--- src/rtl/mc_pkg.sv ---
// Shared encodings for the multicycle RV32I control unit: FSM states, opcodes, mux selects.
// No logic here beyond the ImmSrc helper, which is purely combinational.
// No handshakes of its own; consumers own the flow control.
package mc_pkg;

    typedef logic [3:0] state_t;

    localparam state_t FETCH    = 4'd0;
    localparam state_t DECODE   = 4'd1;
    localparam state_t MEMADR   = 4'd2;
    localparam state_t MEMREAD  = 4'd3;
    localparam state_t MEMWB    = 4'd4;
    localparam state_t MEMWRITE = 4'd5;
    localparam state_t EXECUTER = 4'd6;
    localparam state_t EXECUTEI = 4'd7;
    localparam state_t ALUWB    = 4'd8;
    localparam state_t BEQ      = 4'd9;
    localparam state_t JAL      = 4'd10;
    localparam state_t ILLEGAL  = 4'd11;

    localparam logic [6:0] OP_LOAD   = 7'b0000011;
    localparam logic [6:0] OP_STORE  = 7'b0100011;
    localparam logic [6:0] OP_RTYPE  = 7'b0110011;
    localparam logic [6:0] OP_ITYPE  = 7'b0010011;
    localparam logic [6:0] OP_BRANCH = 7'b1100011;
    localparam logic [6:0] OP_JAL    = 7'b1101111;

    typedef enum logic [1:0] {
        ALUOP_ADD   = 2'b00,
        ALUOP_SUB   = 2'b01,
        ALUOP_FUNCT = 2'b10
    } alu_op_t;

    localparam logic [1:0] RES_ALUOUT = 2'b00;
    localparam logic [1:0] RES_DATA   = 2'b01;
    localparam logic [1:0] RES_ALURES = 2'b10;

    localparam logic [1:0] SRCA_PC    = 2'b00;
    localparam logic [1:0] SRCA_OLDPC = 2'b01;
    localparam logic [1:0] SRCA_RD1   = 2'b10;

    localparam logic [1:0] SRCB_RD2   = 2'b00;
    localparam logic [1:0] SRCB_IMM   = 2'b01;
    localparam logic [1:0] SRCB_FOUR  = 2'b10;

    function automatic logic [1:0] imm_src(input logic [6:0] opcode);
        logic [1:0] sel;
        case (opcode)
            OP_STORE:  sel = 2'b01;
            OP_BRANCH: sel = 2'b10;
            OP_JAL:    sel = 2'b11;
            default:   sel = 2'b00;
        endcase
        return sel;
    endfunction

endpackage

--- src/rtl/alu_decoder.sv ---
// ALU operation select from ALUOp and the instruction function fields.
// Combinational, zero cycles; funct7b5 arrives already qualified by the caller.
// No backpressure: pure decode.
module alu_decoder
    import mc_pkg::*;
(
    input  logic [1:0] alu_op,
    input  logic [2:0] funct3,
    input  logic       funct7b5,
    output logic [2:0] alu_control
);

    always_comb begin
        alu_control = 3'b000;
        case (alu_op)
            ALUOP_ADD: alu_control = 3'b000;
            ALUOP_SUB: alu_control = 3'b001;
            default: begin
                case (funct3)
                    3'b000:  alu_control = funct7b5 ? 3'b001 : 3'b000;
                    3'b010:  alu_control = 3'b101;
                    3'b110:  alu_control = 3'b011;
                    3'b111:  alu_control = 3'b010;
                    default: alu_control = 3'b000;
                endcase
            end
        endcase
    end

endmodule

--- src/rtl/multicycle_control_unit.sv ---
// Moore FSM sequencing a multicycle RV32I datapath; MC_PERF_CNT_EN adds cycle/instret counters.
// Latency with ready memory: lw 5, sw 4, R/I 4, jal 4, beq 3 cycles.
// Backpressure: FETCH, MEMREAD and MEMWRITE hold while mem_ready is low.
module multicycle_control_unit
    import mc_pkg::*;
#(
    parameter bit HALT_ON_ILLEGAL = 1'b1
`ifdef MC_PERF_CNT_EN
    ,
    parameter int CNT_W = 32
`endif
) (
    input  logic       clk,
    input  logic       rst_n,
    input  logic [6:0] op,
    input  logic [2:0] funct3,
    input  logic       funct7,
    input  logic       zero,
    input  logic       mem_ready,
    output logic       mem_req,
    output logic       PCWrite,
    output logic       AdrSrc,
    output logic       MemWrite,
    output logic       IRWrite,
    output logic       RegWrite,
    output logic [1:0] ResultSrc,
    output logic [1:0] ALUSrcA,
    output logic [1:0] ALUSrcB,
    output logic [1:0] ImmSrc,
    output logic [2:0] ALUControl,
    output logic       illegal
`ifdef MC_PERF_CNT_EN
    ,
    output logic [CNT_W-1:0] cycle_cnt,
    output logic [CNT_W-1:0] instret_cnt
`endif
);

    state_t  state;
    state_t  state_nxt;
    alu_op_t alu_op;
    logic    pc_update;
    logic    branch;
    logic    ir_write_raw;
    logic    reg_write_raw;
    logic    mem_write_raw;
    logic    illegal_raw;

    always_ff @(posedge clk or negedge rst_n) begin
        if (!rst_n) begin
            state <= FETCH;
        end else begin
            state <= state_nxt;
        end
    end

    always_comb begin
        state_nxt     = state;
        alu_op        = ALUOP_ADD;
        pc_update     = 1'b0;
        branch        = 1'b0;
        ir_write_raw  = 1'b0;
        reg_write_raw = 1'b0;
        mem_write_raw = 1'b0;
        illegal_raw   = 1'b0;
        mem_req       = 1'b0;
        AdrSrc        = 1'b0;
        ResultSrc     = RES_ALUOUT;
        ALUSrcA       = SRCA_PC;
        ALUSrcB       = SRCB_RD2;
        case (state)
            FETCH: begin
                mem_req      = 1'b1;
                ALUSrcB      = SRCB_FOUR;
                ResultSrc    = RES_ALURES;
                ir_write_raw = mem_ready;
                pc_update    = mem_ready;
                if (mem_ready) state_nxt = DECODE;
            end
            DECODE: begin
                // Branch/jump target is precomputed into ALUOut here.
                ALUSrcA = SRCA_OLDPC;
                ALUSrcB = SRCB_IMM;
                case (op)
                    OP_LOAD, OP_STORE: state_nxt = MEMADR;
                    OP_RTYPE:          state_nxt = EXECUTER;
                    OP_ITYPE:          state_nxt = EXECUTEI;
                    OP_BRANCH:         state_nxt = BEQ;
                    OP_JAL:            state_nxt = JAL;
                    default:           state_nxt = ILLEGAL;
                endcase
            end
            MEMADR: begin
                ALUSrcA   = SRCA_RD1;
                ALUSrcB   = SRCB_IMM;
                state_nxt = op[5] ? MEMWRITE : MEMREAD;
            end
            MEMREAD: begin
                AdrSrc  = 1'b1;
                mem_req = 1'b1;
                if (mem_ready) state_nxt = MEMWB;
            end
            MEMWB: begin
                ResultSrc     = RES_DATA;
                reg_write_raw = 1'b1;
                state_nxt     = FETCH;
            end
            MEMWRITE: begin
                AdrSrc        = 1'b1;
                mem_req       = 1'b1;
                mem_write_raw = 1'b1;
                if (mem_ready) state_nxt = FETCH;
            end
            EXECUTER: begin
                ALUSrcA   = SRCA_RD1;
                ALUSrcB   = SRCB_RD2;
                alu_op    = ALUOP_FUNCT;
                state_nxt = ALUWB;
            end
            EXECUTEI: begin
                ALUSrcA   = SRCA_RD1;
                ALUSrcB   = SRCB_IMM;
                alu_op    = ALUOP_FUNCT;
                state_nxt = ALUWB;
            end
            ALUWB: begin
                ResultSrc     = RES_ALUOUT;
                reg_write_raw = 1'b1;
                state_nxt     = FETCH;
            end
            BEQ: begin
                ALUSrcA   = SRCA_RD1;
                ALUSrcB   = SRCB_RD2;
                alu_op    = ALUOP_SUB;
                ResultSrc = RES_ALUOUT;
                branch    = 1'b1;
                state_nxt = FETCH;
            end
            JAL: begin
                // PC takes the target from ALUOut while the ALU forms OldPC+4 for rd.
                ALUSrcA   = SRCA_OLDPC;
                ALUSrcB   = SRCB_FOUR;
                ResultSrc = RES_ALUOUT;
                pc_update = 1'b1;
                state_nxt = ALUWB;
            end
            ILLEGAL: begin
                illegal_raw = 1'b1;
                state_nxt   = HALT_ON_ILLEGAL ? ILLEGAL : FETCH;
            end
            default: state_nxt = FETCH;
        endcase
    end

    // Strobes are qualified by rst_n so an in-flight store dies with the reset edge itself.
    assign PCWrite  = rst_n & (pc_update | (branch & zero));
    assign IRWrite  = rst_n & ir_write_raw;
    assign RegWrite = rst_n & reg_write_raw;
    assign MemWrite = rst_n & mem_write_raw;
    assign illegal  = rst_n & illegal_raw;
    assign ImmSrc   = imm_src(op);

    alu_decoder u_alu_decoder (
        .alu_op      (alu_op),
        .funct3      (funct3),
        .funct7b5    (funct7 & op[5]),
        .alu_control (ALUControl)
    );

`ifdef MC_PERF_CNT_EN
    logic retire;

    assign retire = (state == MEMWB) || (state == ALUWB) || (state == BEQ) ||
                    ((state == MEMWRITE) && mem_ready);

    always_ff @(posedge clk or negedge rst_n) begin
        if (!rst_n) begin
            cycle_cnt   <= '0;
            instret_cnt <= '0;
        end else begin
            cycle_cnt <= cycle_cnt + CNT_W'(1);
            if (retire) instret_cnt <= instret_cnt + CNT_W'(1);
        end
    end
`endif

endmodule
--- config.mk ---
export PLATFORM = ihp-sg13g2
export DESIGN_NAME = multicycle_control_unit
export DESIGN_NICKNAME = d
export VERILOG_FILES = /design/src/rtl/mc_pkg.sv /design/src/rtl/alu_decoder.sv /design/src/rtl/multicycle_control_unit.sv
export SDC_FILE = /design/constraint.sdc
export NUM_CORES = 1
export LEC_CHECK = 0
export BUFFER_PORTS_ARGS = -buffer_cell sg13g2_buf_2
export CAP_MARGIN = 10
export CORE_AREA = 20 20 83 86
export CTS_CLUSTER_SIZE = 5
export DETAILED_ROUTE_END_ITERATION = 8
export DIE_AREA = 0 0 103 106
export SLEW_MARGIN = 5
export SYNTH_ARGS = -nofsm -noshare
export SYNTH_HDL_FRONTEND = slang
export SYNTH_SLANG_ARGS = --single-unit
--- constraint.sdc ---
create_clock -name clk -period 1.2 [get_ports clk]
set_input_delay 0.12 -clock clk [delete_from_list [all_inputs] [get_ports clk]]
set_output_delay 0.12 -clock clk [all_outputs]
set_load 0.01 [all_outputs]
=== Word-level counts from Yosys, hierarchy flattened ===
Index checks and enable logic that the tools add are counted.

* Muxes and demuxes: 22
* Eq/ne operators: 24
* Reduce and logical (&&, ||, !) cells: 14
* Bitwise logic cells: 8

{| class="wikitable"
|+ Operators by type and width
! operator !! count
|-
| $pmux 4 s7 || 1
|-
| $pmux 4 s5 || 1
|-
| $eq 4x3->1 const B || 4
|-
| $eq 4x4->1 const B || 4
|-
| $pmux 2 s2 || 4
|-
| $eq 7x6->1 const B || 2
|-
| $eq 7x7->1 const B || 2
|-
| $mux 4 || 3
|-
| $pmux 3 s4 || 1
|-
| $reduce_or 2->1 || 6
|-
| $reduce_or 3->1 || 3
|-
| $eq 4x2->1 const B || 2
|-
| $mux 1 || 8
|-
| $and 1x1->1 || 7
|-
| $eq 7x2->1 const B || 1
|-
| $eq 7x5->1 const B || 1
|-
| $eq 3x3->1 const B || 2
|-
| $ne 2x2->1 const B || 3
|-
| $pmux 2 s3 || 1
|-
| $pmux 3 s2 || 1
|-
| $eq 4x1->1 const B || 1
|-
| $logic_not 4->1 || 1
|-
| $reduce_or 4->1 || 1
|-
| $eq 3x2->1 const B || 1
|-
| other kinds (7) || 7
|}

* Output and inout bits: 18
* Logic and storage cells: 69
* Input port bits: 15
* Register bits after elaboration: 4

=== Longest topological paths before layout ===
Gate-level depths: netlist of the first run.

* Depth in word-level cells: 5
* Gate-level depth with buffers: 6
* Gate-level depth less buffers: 5

=== By module ===
From an unflattened synthesis of the first run, not the netlist that was laid out.

* Cell total of the unflattened synthesis: 96
* Area, all modules: 1059.5 sq um

{| class="wikitable"
|+ Modules (own cells, without submodules)
! module !! cells an instance !! instances !! area each (sq um) !! seq. area each (sq um)
|-
| multicycle_control_unit || 89 || 1 || 990.6 || 196.0
|-
| alu_decoder || 7 || 1 || 68.9 || 0.0
|}

=== Worst setup path after synthesis of the first run ===
Ideal clock, no wire load.

* Kind: register -> register
* Start point: register state[1]
* End point: register state[2]
* Path slack: 280 ps
* Buffers on the path: 1
* Clock period less this slack: 920 ps
* Arrival time: 797 ps
* Stages on the path, launching flop included: 6
* Required time: 1078 ps
* Setup time: 122 ps
* Cell sequence: dfrbpq_1 buf_16 xnor2_1 or4_1 o21ai_1 mux2_1

* Cells in the longest elaborated chain, start to end: 3
* Elaborated cells on any way between the ends: 15
* Those cells by class: eq/ne: 11; mux: 1; reduce/logical: 3

{| class="wikitable"
|+ Ends and longest elaborated chain
! item !! RTL line !! RTL
|-
| start, declared || multicycle_control_unit.sv:39 || <nowiki>state_t state;</nowiki>
|-
| start signal, assigned || multicycle_control_unit.sv:53 || <nowiki>state <= state_nxt;</nowiki>
|-
| $eq 4x4->1, or another cell as far along || multicycle_control_unit.sv:71 || <nowiki>case (state)</nowiki>
|-
| $reduce_or 3->1 (no source line) / $ne 2x2->1 (equally long branches) || -- ||
|-
| $pmux 4 s7 / $reduce_and 3->1 (equally long branches) || -- ||
|}

Several ways; a longest one is shown, not always the timed one.
A chain may end at the register's enable or synchronous reset.

=== Worst setup path after layout of the first run ===
* Start point: register state[1]
* End point: output ALUControl[2]

* Cells in the longest elaborated chain, start to end: 5
* Elaborated cells on any way between the ends: 8
* Those cells by class: eq/ne: 4; mux: 2; reduce/logical: 2

{| class="wikitable"
|+ Ends and longest elaborated chain
! item !! RTL line !! RTL
|-
| $eq 4x3->1 || multicycle_control_unit.sv:71 ||
|-
| $reduce_or 2->1 (no source line) || -- ||
|-
| $pmux 2 s2 * || multicycle_control_unit.sv:71 ||
|-
| $eq 2x1->1 / $logic_not 2->1 (equally long branches) || alu_decoder.sv:15 || <nowiki>case (alu_op)</nowiki>
|-
| $pmux 3 s2 * || alu_decoder.sv:15 ||
|-
| end, declared || multicycle_control_unit.sv:30 || <nowiki>output logic [2:0] ALUControl,</nowiki>
|}

Mark *: on every way between the ends. The rest lies on a longest branch, timed or not.

==> key figures, run 1 <==
Final layout
  – Max FFs per register: 4
  – Most frequent cells in the layout: buf_2, o21ai_1, nand2_1, a21oi_1
  – Final net count: 142
  – Ant diodes: 0
  – Synthesis-to-finish area growth: 26.1%
  – Regs by FF count: state: 4 flops
  – Util after Layout: 0.350
  – Fillers: 274
  – Commonest non-fill, non-tap cell in the layout: buf_2
  – Fraction of layout cells with a size suffix above 1: 0.344
  – Most flops, register: state

Yosys
  – Dominant cell type by area after synthesis: dfrbpq_1
  – Synth Cell Area: 1050 um^2
  – Synth Flop Type: dfrbpq_1
  – Post-synthesis sequential area ratio: 0.187
  – Avg Cell Area, Syn: 11.9 um^2
  – Synth top area share: 0.187
  – Netlist cell types: 27
  – Top post-synthesis cells by area: dfrbpq_1, o21ai_1, a21oi_1
  – Flops & latches, synth: 4
  – Synth Warn #: 1
  – Syn nets: 103
  – Post-Syn Instances: between 80 and 90

Global route
  – Antenna violations before repair: 0
  – Vias in the first global route: between 700 and 800
  – Largest net degree at the start of global routing: 9
  – First-pass GRT wire length: roughly 4800 um
  – GRT Total Usage: 0.0412
  – GR Overflow Total: 0

Timing
  – Slew Limit Fails: 0
  – Final Hold Viols: 0
  – Fmax: 0.895 GHz
  – Worst clock skew: 0.00931 ns
  – Final period util: 0.931
  – Unrepaired setup endpoints after global routing: false
  – Final setup vio count: 0
  – Max-fanout violation count: 0
  – Slew margin rel.: 0.910
  – Worst-margin pin slew: 0.225 ns
  – Setup TNS: 0 ns
  – Min Tclk post-route: 1.12 ns

Worst setup path
  – Critical path type: flop to primary output
  – Worst Path Arrival: 1.00 ns
  – Crit path max-delay family: simple AND/OR/NAND/NOR gates
  – WP data required: 1.08 ns
  – CP Max Fanout: 6
  – CP Buf/Inv Count: 2
  – Startpoint types: flop
  – CP endpoint kind: primary output
  – Worst path cell trace: buf_1 -> nor2b_2 -> nand3_1 -> nor3_1 -> buf_2
  – Critical Path Slowest Stage Cell: dfrbpq_2
  – Crit path largest cell delay: 0.23 ns

Clock tree
  – Hold bufs inserted after CTS: 0
  – CTS Buf Count: 3
  – CTS sink count: 4
  – Htree depth: 1
  – Max Root-Sink Buffers: 2
  – Root Driver: buf_2
  – CTS tree: done
  – Clock Latency Late Sink: 0.15 ns
  – Post-CTS setup buffer count: 0
  – Clk slew on worst S/H paths: around 0.040 ns

Pwr
  – Combinational Power Share: 0.626
  – Cell internal pwr: 0.638 mW
  – Power Density: 863 nW/um^2
  – Sw power: 0.503 mW
  – Seq pwr share: 0.296
  – Clk pwr share: 0.078
  – Switching Share: 0.441
  – Max IR drop VDD: 6840 uV
  – Leakage power: 156 nW

Floorplan
  – Core Rows: 16
  – Die H: around 110 um
  – Die width: 103 um
  – Total core area: 3770 um^2
  – Initial Util: 0.278
  – Die area: 10900 um^2
  – I/O pin cnt: 33
  – N_taps: 0

Flow run
  – Maxcap violations: 0

Worst hold path
  – Hold Crit Class: primary input to asynchronous set/reset pin

Detailed routing
  – Vias per inst: 5.98
  – DRT Wirelength: 3110 um
  – Drt first pass iters: 4
  – Via count: 747
  – ANT nets after route: 0
  – Routed WL per cell: 24.9 um
  – DRC: 0
  – Violation count after the first detailed-route iteration: 70

Place
  – Placer Congestion: roughly 0.55
  – PortBufs: 32
  – Hpwl dp: 2670 um

Run status
  – Status: finished, final reports clean
-- area by class of cell --
type / count / area [um^2] / share of cell area
multi-input cells: 73 / 715 / 0.540
repair buffers: 40 / 352 / 0.266
flip-flops and latches: 4 / 200 / 0.151
inverters: 5 / 29.0 / 0.0219
clock buffers: 3 / 27.2 / 0.0206
-- worst paths after layout --
path                                 endpoint  cells after the start      start  slack (ns)
worst max-delay path            ALUControl[2]                      5   state[1]        0.08
worst min-delay path                 state[0]                      1      rst_n        0.17
worst max register to register       state[0]                      5   state[3]        0.17
worst min register to register       state[2]                      1   state[2]        0.42
max in group asynchronous            state[1]                      2      rst_n        0.86
min in group clk                     state[0]                      3  mem_ready        0.26
-- repair_timing --
action                     in CTS  in global routing
resized for setup               1                  3
setup endpoints to repair       1                  6
pin swaps                       0                  1
-- cells in the mapped netlist, types with 4 or more instances --
cell / instances
inv_1: 4
nor2_1: 7
nor4_1: 5
dfrbpq_1: 4
nor2b_1: 4
nand2_1: 9
o21ai_1: 10
nand3_1: 7
a21oi_1: 8
-- kinds of logic after synthesis --
family,Yosys count,share of synthesized area
buf+inv,11,0.135
mux,1,0.0173
flops,4,0.187
compound gates,20,0.180
xor+xnor,2,0.0277
simple gates,50,0.453
-- stage by stage --
stage | hold WS [ns] | area, um^2 | total power [mW] | worst slack [ns] | cells
final | 0.170 | 1320 | 1.14 | 0.0832 | 125
after CTS | 0.168 | 1320 | 1.14 | 0.0281 | 125
after detailed placement | 0.323 | 1290 | 1.04 | 0.144 | 122
after global placement | 0.322 | 1290 | 1.03 | 0.167 | 122
after floorplan | 0.217 | 1050 | 0.861 | 0.280 | 88
after global routing | 0.167 | 1320 | 1.24 | 0.00239 | 125
-- per-layer routing --
metal   track usage  routed length, um
Metal3       0.0652               1420
Metal2        0.105               1600
Metal5            0                  0
Metal4     0.000920                 89
-- power groups by stage --
stage | Clock, mW | Combinational, mW | Sequential, mW
final | 0.0891 | 0.714 | 0.338
after global routing | 0.0987 | 0.792 | 0.346
after CTS | 0.0912 | 0.718 | 0.330
after detailed placement | 0 | 0.707 | 0.332
after global placement | 0 | 0.701 | 0.328
after floorplan | 0 | 0.576 | 0.284
Power figures use the tool's default switching activity.
==> inputs of run 2 (changes only) <==
CTS_BUF_LIST = sg13g2_buf_4 sg13g2_buf_8   (was unset)
PLACE_DENSITY = 0.53   (was unset)
clock period = 1.1 ns   (was 1.2 ns; I/O delays follow)
==> run 2 against run 1 <==
Against the previous run:
- sequential cell count unchanged
- clock power is 58% higher
- clock skew decreased by 0.0082 ns
- worst setup slack worse by 0.045 ns
- cell count is 4.0% higher
- wire length shrank 1.1%
- combinational power increased by 21%
- core utilization up 2.1 points
- sequential power increased by 4%
- register-to-register slack lost 0.07 ns
- highest routed layer unchanged
- sequential share of layout area down 0.71 points
- count of clock-buffer cells in the layout stayed put
==> key figures, run 2 (synthesis results as in run 1) <==
Run status
  – Status: finished, final reports clean

Detailed routing
  – ANT nets after route: 0
  – DRT Wirelength: a little over 3000 um
  – Via count: about 750
  – Drt first pass iters: 4
  – Metal3 WL: approximately 1300 um
  – Violation count after the first detailed-route iteration: 69
  – Vias per inst: 5.73
  – DRC: 0
  – Routed WL per cell: about 24 um
  – Routed wl Metal4: 74 um
  – Wl on Metal2: about 1700 um

Worst setup path
  – Startpoint types: flop
  – Worst r2r src: state[2]
  – Flop2flop setup slack: 0.10 ns
  – CP endpoint kind: primary output
  – Critical path type: flop to primary output
  – Worst reg2reg path depth: 4
  – WP data required: 0.99 ns
  – CP Max Fanout: 7
  – Worst Path Arrival: about 0.95 ns
  – Critical R2R Capture: state[2]

Final layout
  – Most flops, register: state
  – Most frequent cells in the layout: buf_2, o21ai_1, nand2_1, buf_1, a21oi_1
  – Synthesis-to-finish area growth: 33.6%
  – Reg area: 201 um^2
  – Max FFs per register: 4
  – Regs by FF count: state: 4 flops
  – Ant diodes: 0
  – Multi-input logic area: 729 um^2
  – Fillers: 270
  – Commonest non-fill, non-tap cell in the layout: buf_2
  – Post-route cell area: 1400 um^2
  – Final net count: 147
  – Non-filler instance count after layout: 130
  – Fraction of layout cells with a size suffix above 1: 0.377

Clock tree
  – Clock Latency Late Sink: ~0.15 ns
  – Root Driver: buf_4
  – Clk slew on worst S/H paths: 0.03 ns
  – CTS sink count: 4
  – CTS tree: done
  – Hold bufs inserted after CTS: 0
  – Htree depth: 1
  – Max Root-Sink Buffers: 2
  – CTS Buf Count: 3

Place
  – PortBufs: 32
  – Placed Area: 1320 um^2
  – Placer Congestion: 0.563
  – Cells after DPL: 126
  – Hpwl dp: 2560 um

Global route
  – First-pass GRT wire length: 4640 um
  – Largest net degree at the start of global routing: 9
  – Metal3 Track Usage GR: 0.0589
  – Antenna violations before repair: 0
  – Busiest layer in global routing: Metal2
  – Metal2 track demand over resource: 0.103
  – GRT Total Usage: 0.0387
  – Vias in the first global route: 723
  – GR Util Metal4: 0
  – GR Overflow Total: 0

Floorplan
  – Initial Util: 0.278
  – Die width: between 100 and 150 um
  – Total core area: 3770 um^2
  – Die area: 10900 um^2
  – Die H: 106 um
  – Core Rows: 16
  – N_taps: 0
  – I/O pin cnt: 33

Timing
  – Max-fanout violation count: 0
  – Min Tclk post-route: around 1.1 ns
  – Final Hold Viols: 0
  – Slew margin rel.: 0.926
  – Worst clock skew: roughly 0.0011 ns
  – Slew Limit Fails: 0
  – Final setup vio count: 0
  – Worst-margin pin slew: 0.187 ns
  – Final period util: 0.965
  – Fmax: 0.942 GHz

Worst hold path
  – Hold Crit Class: primary input to asynchronous set/reset pin

Pwr
  – Power Density: 969 nW/um^2
  – Power Total: 1.36 mW
  – Leakage power: 152 nW
  – Max IR drop VDD: 4950 uV

Flow run
  – Maxcap violations: 0
run 2: how the worst max path moves through the flow:
stage               startpoint       endpoint  slack (ns)  cells after the start
finish                state[1]  ALUControl[2]        0.04                      5
global route          state[2]     ALUSrcB[0]      -0.005                      4
CTS                   state[1]  ALUControl[2]        0.02                      5
detailed placement    state[1]  ALUControl[2]        0.11                      5
global placement      state[1]  ALUControl[2]        0.13                      5
floorplan             state[1]       state[2]        0.18                      5
run 2: area by class of cell:
cell class                      instances  share of cell area
Clock buffer                            3              0.0311
Inverter                                5              0.0207
Multi-Input combinational cell         73               0.521
Sequential cell                         4               0.144
Timing Repair Buffer                   45               0.284
run 2: through the flow:
stage / hold slack (ns) / util / setup TNS [ns] / worst slack [ns]
CTS: 0.161 / 0.363 / 0 / 0.0185
floorplan: 0.207 / - / 0 / 0.180
global placement: 0.320 / 0.349 / 0 / 0.128
finish: 0.163 / 0.371 / 0 / 0.0380
global route: 0.160 / 0.371 / -0.00542 / -0.00542
detailed placement: 0.320 / 0.349 / 0 / 0.114
run 2: worst max-delay path, stage by stage (launching register included):
cell      delay (ns)
dfrbpq_2        0.22
buf_2           0.11
nor2b_2         0.14
nand3_1         0.12
nor3_1          0.10
buf_2           0.11
run 2: power breakdown:
| part | switching (mW) | total, mW | internal, mW |
|---|---|---|---|
| Clock | 0.0424 | 0.141 | 0.0990 |
| Sequential | 0.0539 | 0.350 | 0.296 |
| Combinational | 0.472 | 0.866 | 0.394 |
run 2: routing by layer:
metal	vias to the layer above	part of all wire
Metal4	0	0.024
Metal3	20	0.43
Metal5	-	0
Metal1	394	-
Metal2	331	0.55
run 2: what timing repair did:
action	CTS	global route
cloned	0	0
hold endpoints to repair	0	0
setup buffers	0	1
gates resized for setup	3	7
endpoints found under the setup margin	3	9
==> inputs of run 3 (changes only) <==
BUFFER_PORTS_ARGS = -buffer_cell sg13g2_buf_4   (was -buffer_cell sg13g2_buf_2)
==> run 3 against run 2 <==
Against the previous run:
- count of clock-buffer cells in the layout unchanged
- sequential power rose by 5%
- cell count down 1.5%
- critical endpoint is now ALUControl[0]
==> key figures, run 3 (synthesis results as in run 1) <==
Run status
  – Status: finished, final reports clean

Pwr
  – Max IR drop VDD: 8710 uV
  – Power Total: 1.42 mW
  – Power Density: 913 nW/um^2
  – Leakage power: 149 nW

Floorplan
  – Die H: 106 um
  – Initial Util: 0.278
  – Die area: ~11000 um^2
  – N_taps: 0
  – I/O pin cnt: 33
  – Core Rows: 16
  – Die width: 103 um
  – Total core area: 3770 um^2

Timing
  – Worst setup margin: 0.0742 ns
  – Fmax: ~1 GHz
  – Max-fanout violation count: 0
  – Setup TNS: 0 ns
  – Final Hold Viols: 0
  – Final setup vio count: 0
  – Final period util: 0.933
  – Unrepaired setup endpoints after global routing: true
  – Worst clock skew: 0.000994 ns
  – Slew Limit Fails: 0
  – Min Tclk post-route: approximately 1 ns
  – Hold_ws: 0.150 ns
  – Slew margin rel.: 0.927
  – Worst-margin pin slew: 0.184 ns

Detailed routing
  – DRC: 0
  – ANT nets after route: 0
  – Vias per inst: 5.38
  – Routed WL per cell: 23.2 um
  – DRT Wirelength: 2970 um
  – Via count: 689
  – Drt first pass iters: 4
  – Violation count after the first detailed-route iteration: 45

Worst setup path
  – Worst Path Arrival: 0.92 ns
  – Worst path cell trace: buf_2 -> nor2_1 -> nand3_1 -> o21ai_1 -> buf_4
  – Startpoint types: flop
  – CP Max Fanout: 8
  – Crit path max-delay family: simple AND/OR/NAND/NOR gates
  – WP data required: 0.99 ns
  – CP endpoint kind: primary output
  – Critical path type: flop to primary output
  – CP Buf/Inv Count: 2
  – Crit path largest cell delay: 0.22 ns
  – Critical Path Slowest Stage Cell: dfrbpq_2

Final layout
  – Post-route cell area: 1550 um^2
  – Commonest non-fill, non-tap cell in the layout: buf_4
  – Most frequent cells in the layout: buf_4, o21ai_1, nand2_1, a21oi_1
  – Fraction of layout cells with a size suffix above 1: 0.383
  – Final net count: 145
  – Regs by FF count: state: 4 flops
  – Most flops, register: state
  – Ant diodes: 0
  – Max FFs per register: 4
  – Synthesis-to-finish area growth: 48.1%

Clock tree
  – CTS sink count: 4
  – Max Root-Sink Buffers: 2
  – CTS tree: done
  – Htree depth: 1
  – Clk slew on worst S/H paths: around 0.03 ns
  – CTS Buf Count: 3
  – Root Driver: buf_4
  – Clock Latency Late Sink: 0.15 ns

Flow run
  – Maxcap violations: 0

Global route
  – Antenna violations before repair: 0
  – GRT Total Usage: 0.0390
  – GR Overflow Total: 0
  – Largest net degree at the start of global routing: 9
  – Vias in the first global route: 744
  – First-pass GRT wire length: 4640 um

Place
  – Hpwl dp: 2550 um
  – Placed Area: 1480 um^2
  – PortBufs: 32
  – Dpl ws: 0.0672 ns
  – Placer Congestion: about 0.54

Worst hold path
  – Hold Crit Class: primary input to asynchronous set/reset pin
[run 3: changes by cell type in the layout (fill, tap and decap cells not counted), sizes merged]
| cell | previous run | this run |
|---|---|---|
| buf | 48 | 46 |
[run 3: power by group]
part	internal, mW	total, mW	switching, mW
clock network	0.0989	0.139	0.0402
logic	0.469	0.909	0.440
registers	0.298	0.369	0.0713
[run 3: area by class of cell]
cell class | instances | area, um^2
fillers | 255 | 2220
multi-input cells | 73 | 719
repair buffers | 43 | 557
flip-flops and latches | 4 | 203
clock buffers | 3 | 43.5
inverters | 5 | 30.8
[run 3: per-layer routing]
metal / global-route usage / vias to the layer above / wire [um]
Metal4: 0 / 0 / 7
Metal1: - / 394 / -
Metal3: 0.0599 / 3 / 1310
Metal5: 0 / - / 0
Metal2: 0.103 / 292 / 1650
[run 3: stage by stage]
stage               utilization  cells
floorplan                     -     88
global placement          0.391    124
detailed placement        0.391    124
CTS                       0.404    127
global route              0.412    128
finish                    0.412    128
[run 3: worst register-to-register path: cells and delay by family, from the launching register on]
family	cells	stage delay, ns
and+or+nand+nor	1	0.20
muxes	1	0.20
DFF	1	0.22
xor gates and xnor gates	1	0.15
AOI/OAI and AO/OA	1	0.09
[run 3: repair_timing]
| item | in CTS | in global routing |
|---|---|---|
| endpoints found under the setup margin | 4 | 10 |
| hold buffers | 0 | 0 |
| pin swaps | 0 | 1 |
| setup buffers | 0 | 1 |
| gates resized for setup | 3 | 8 |
| gates cloned | 0 | 0 |
[run 3: worst paths after layout]
path,start,to,slack [ns],cells after the start
worst max-delay path,state[1],ALUControl[0],0.07,5
worst max register to register,state[1],state[2],0.13,4
min in group clk,mem_ready,state[0],0.24,3
max in group asynchronous,rst_n,state[3],0.79,2
worst min register to register,state[2],state[2],0.37,1
worst min-delay path,rst_n,state[0],0.15,1
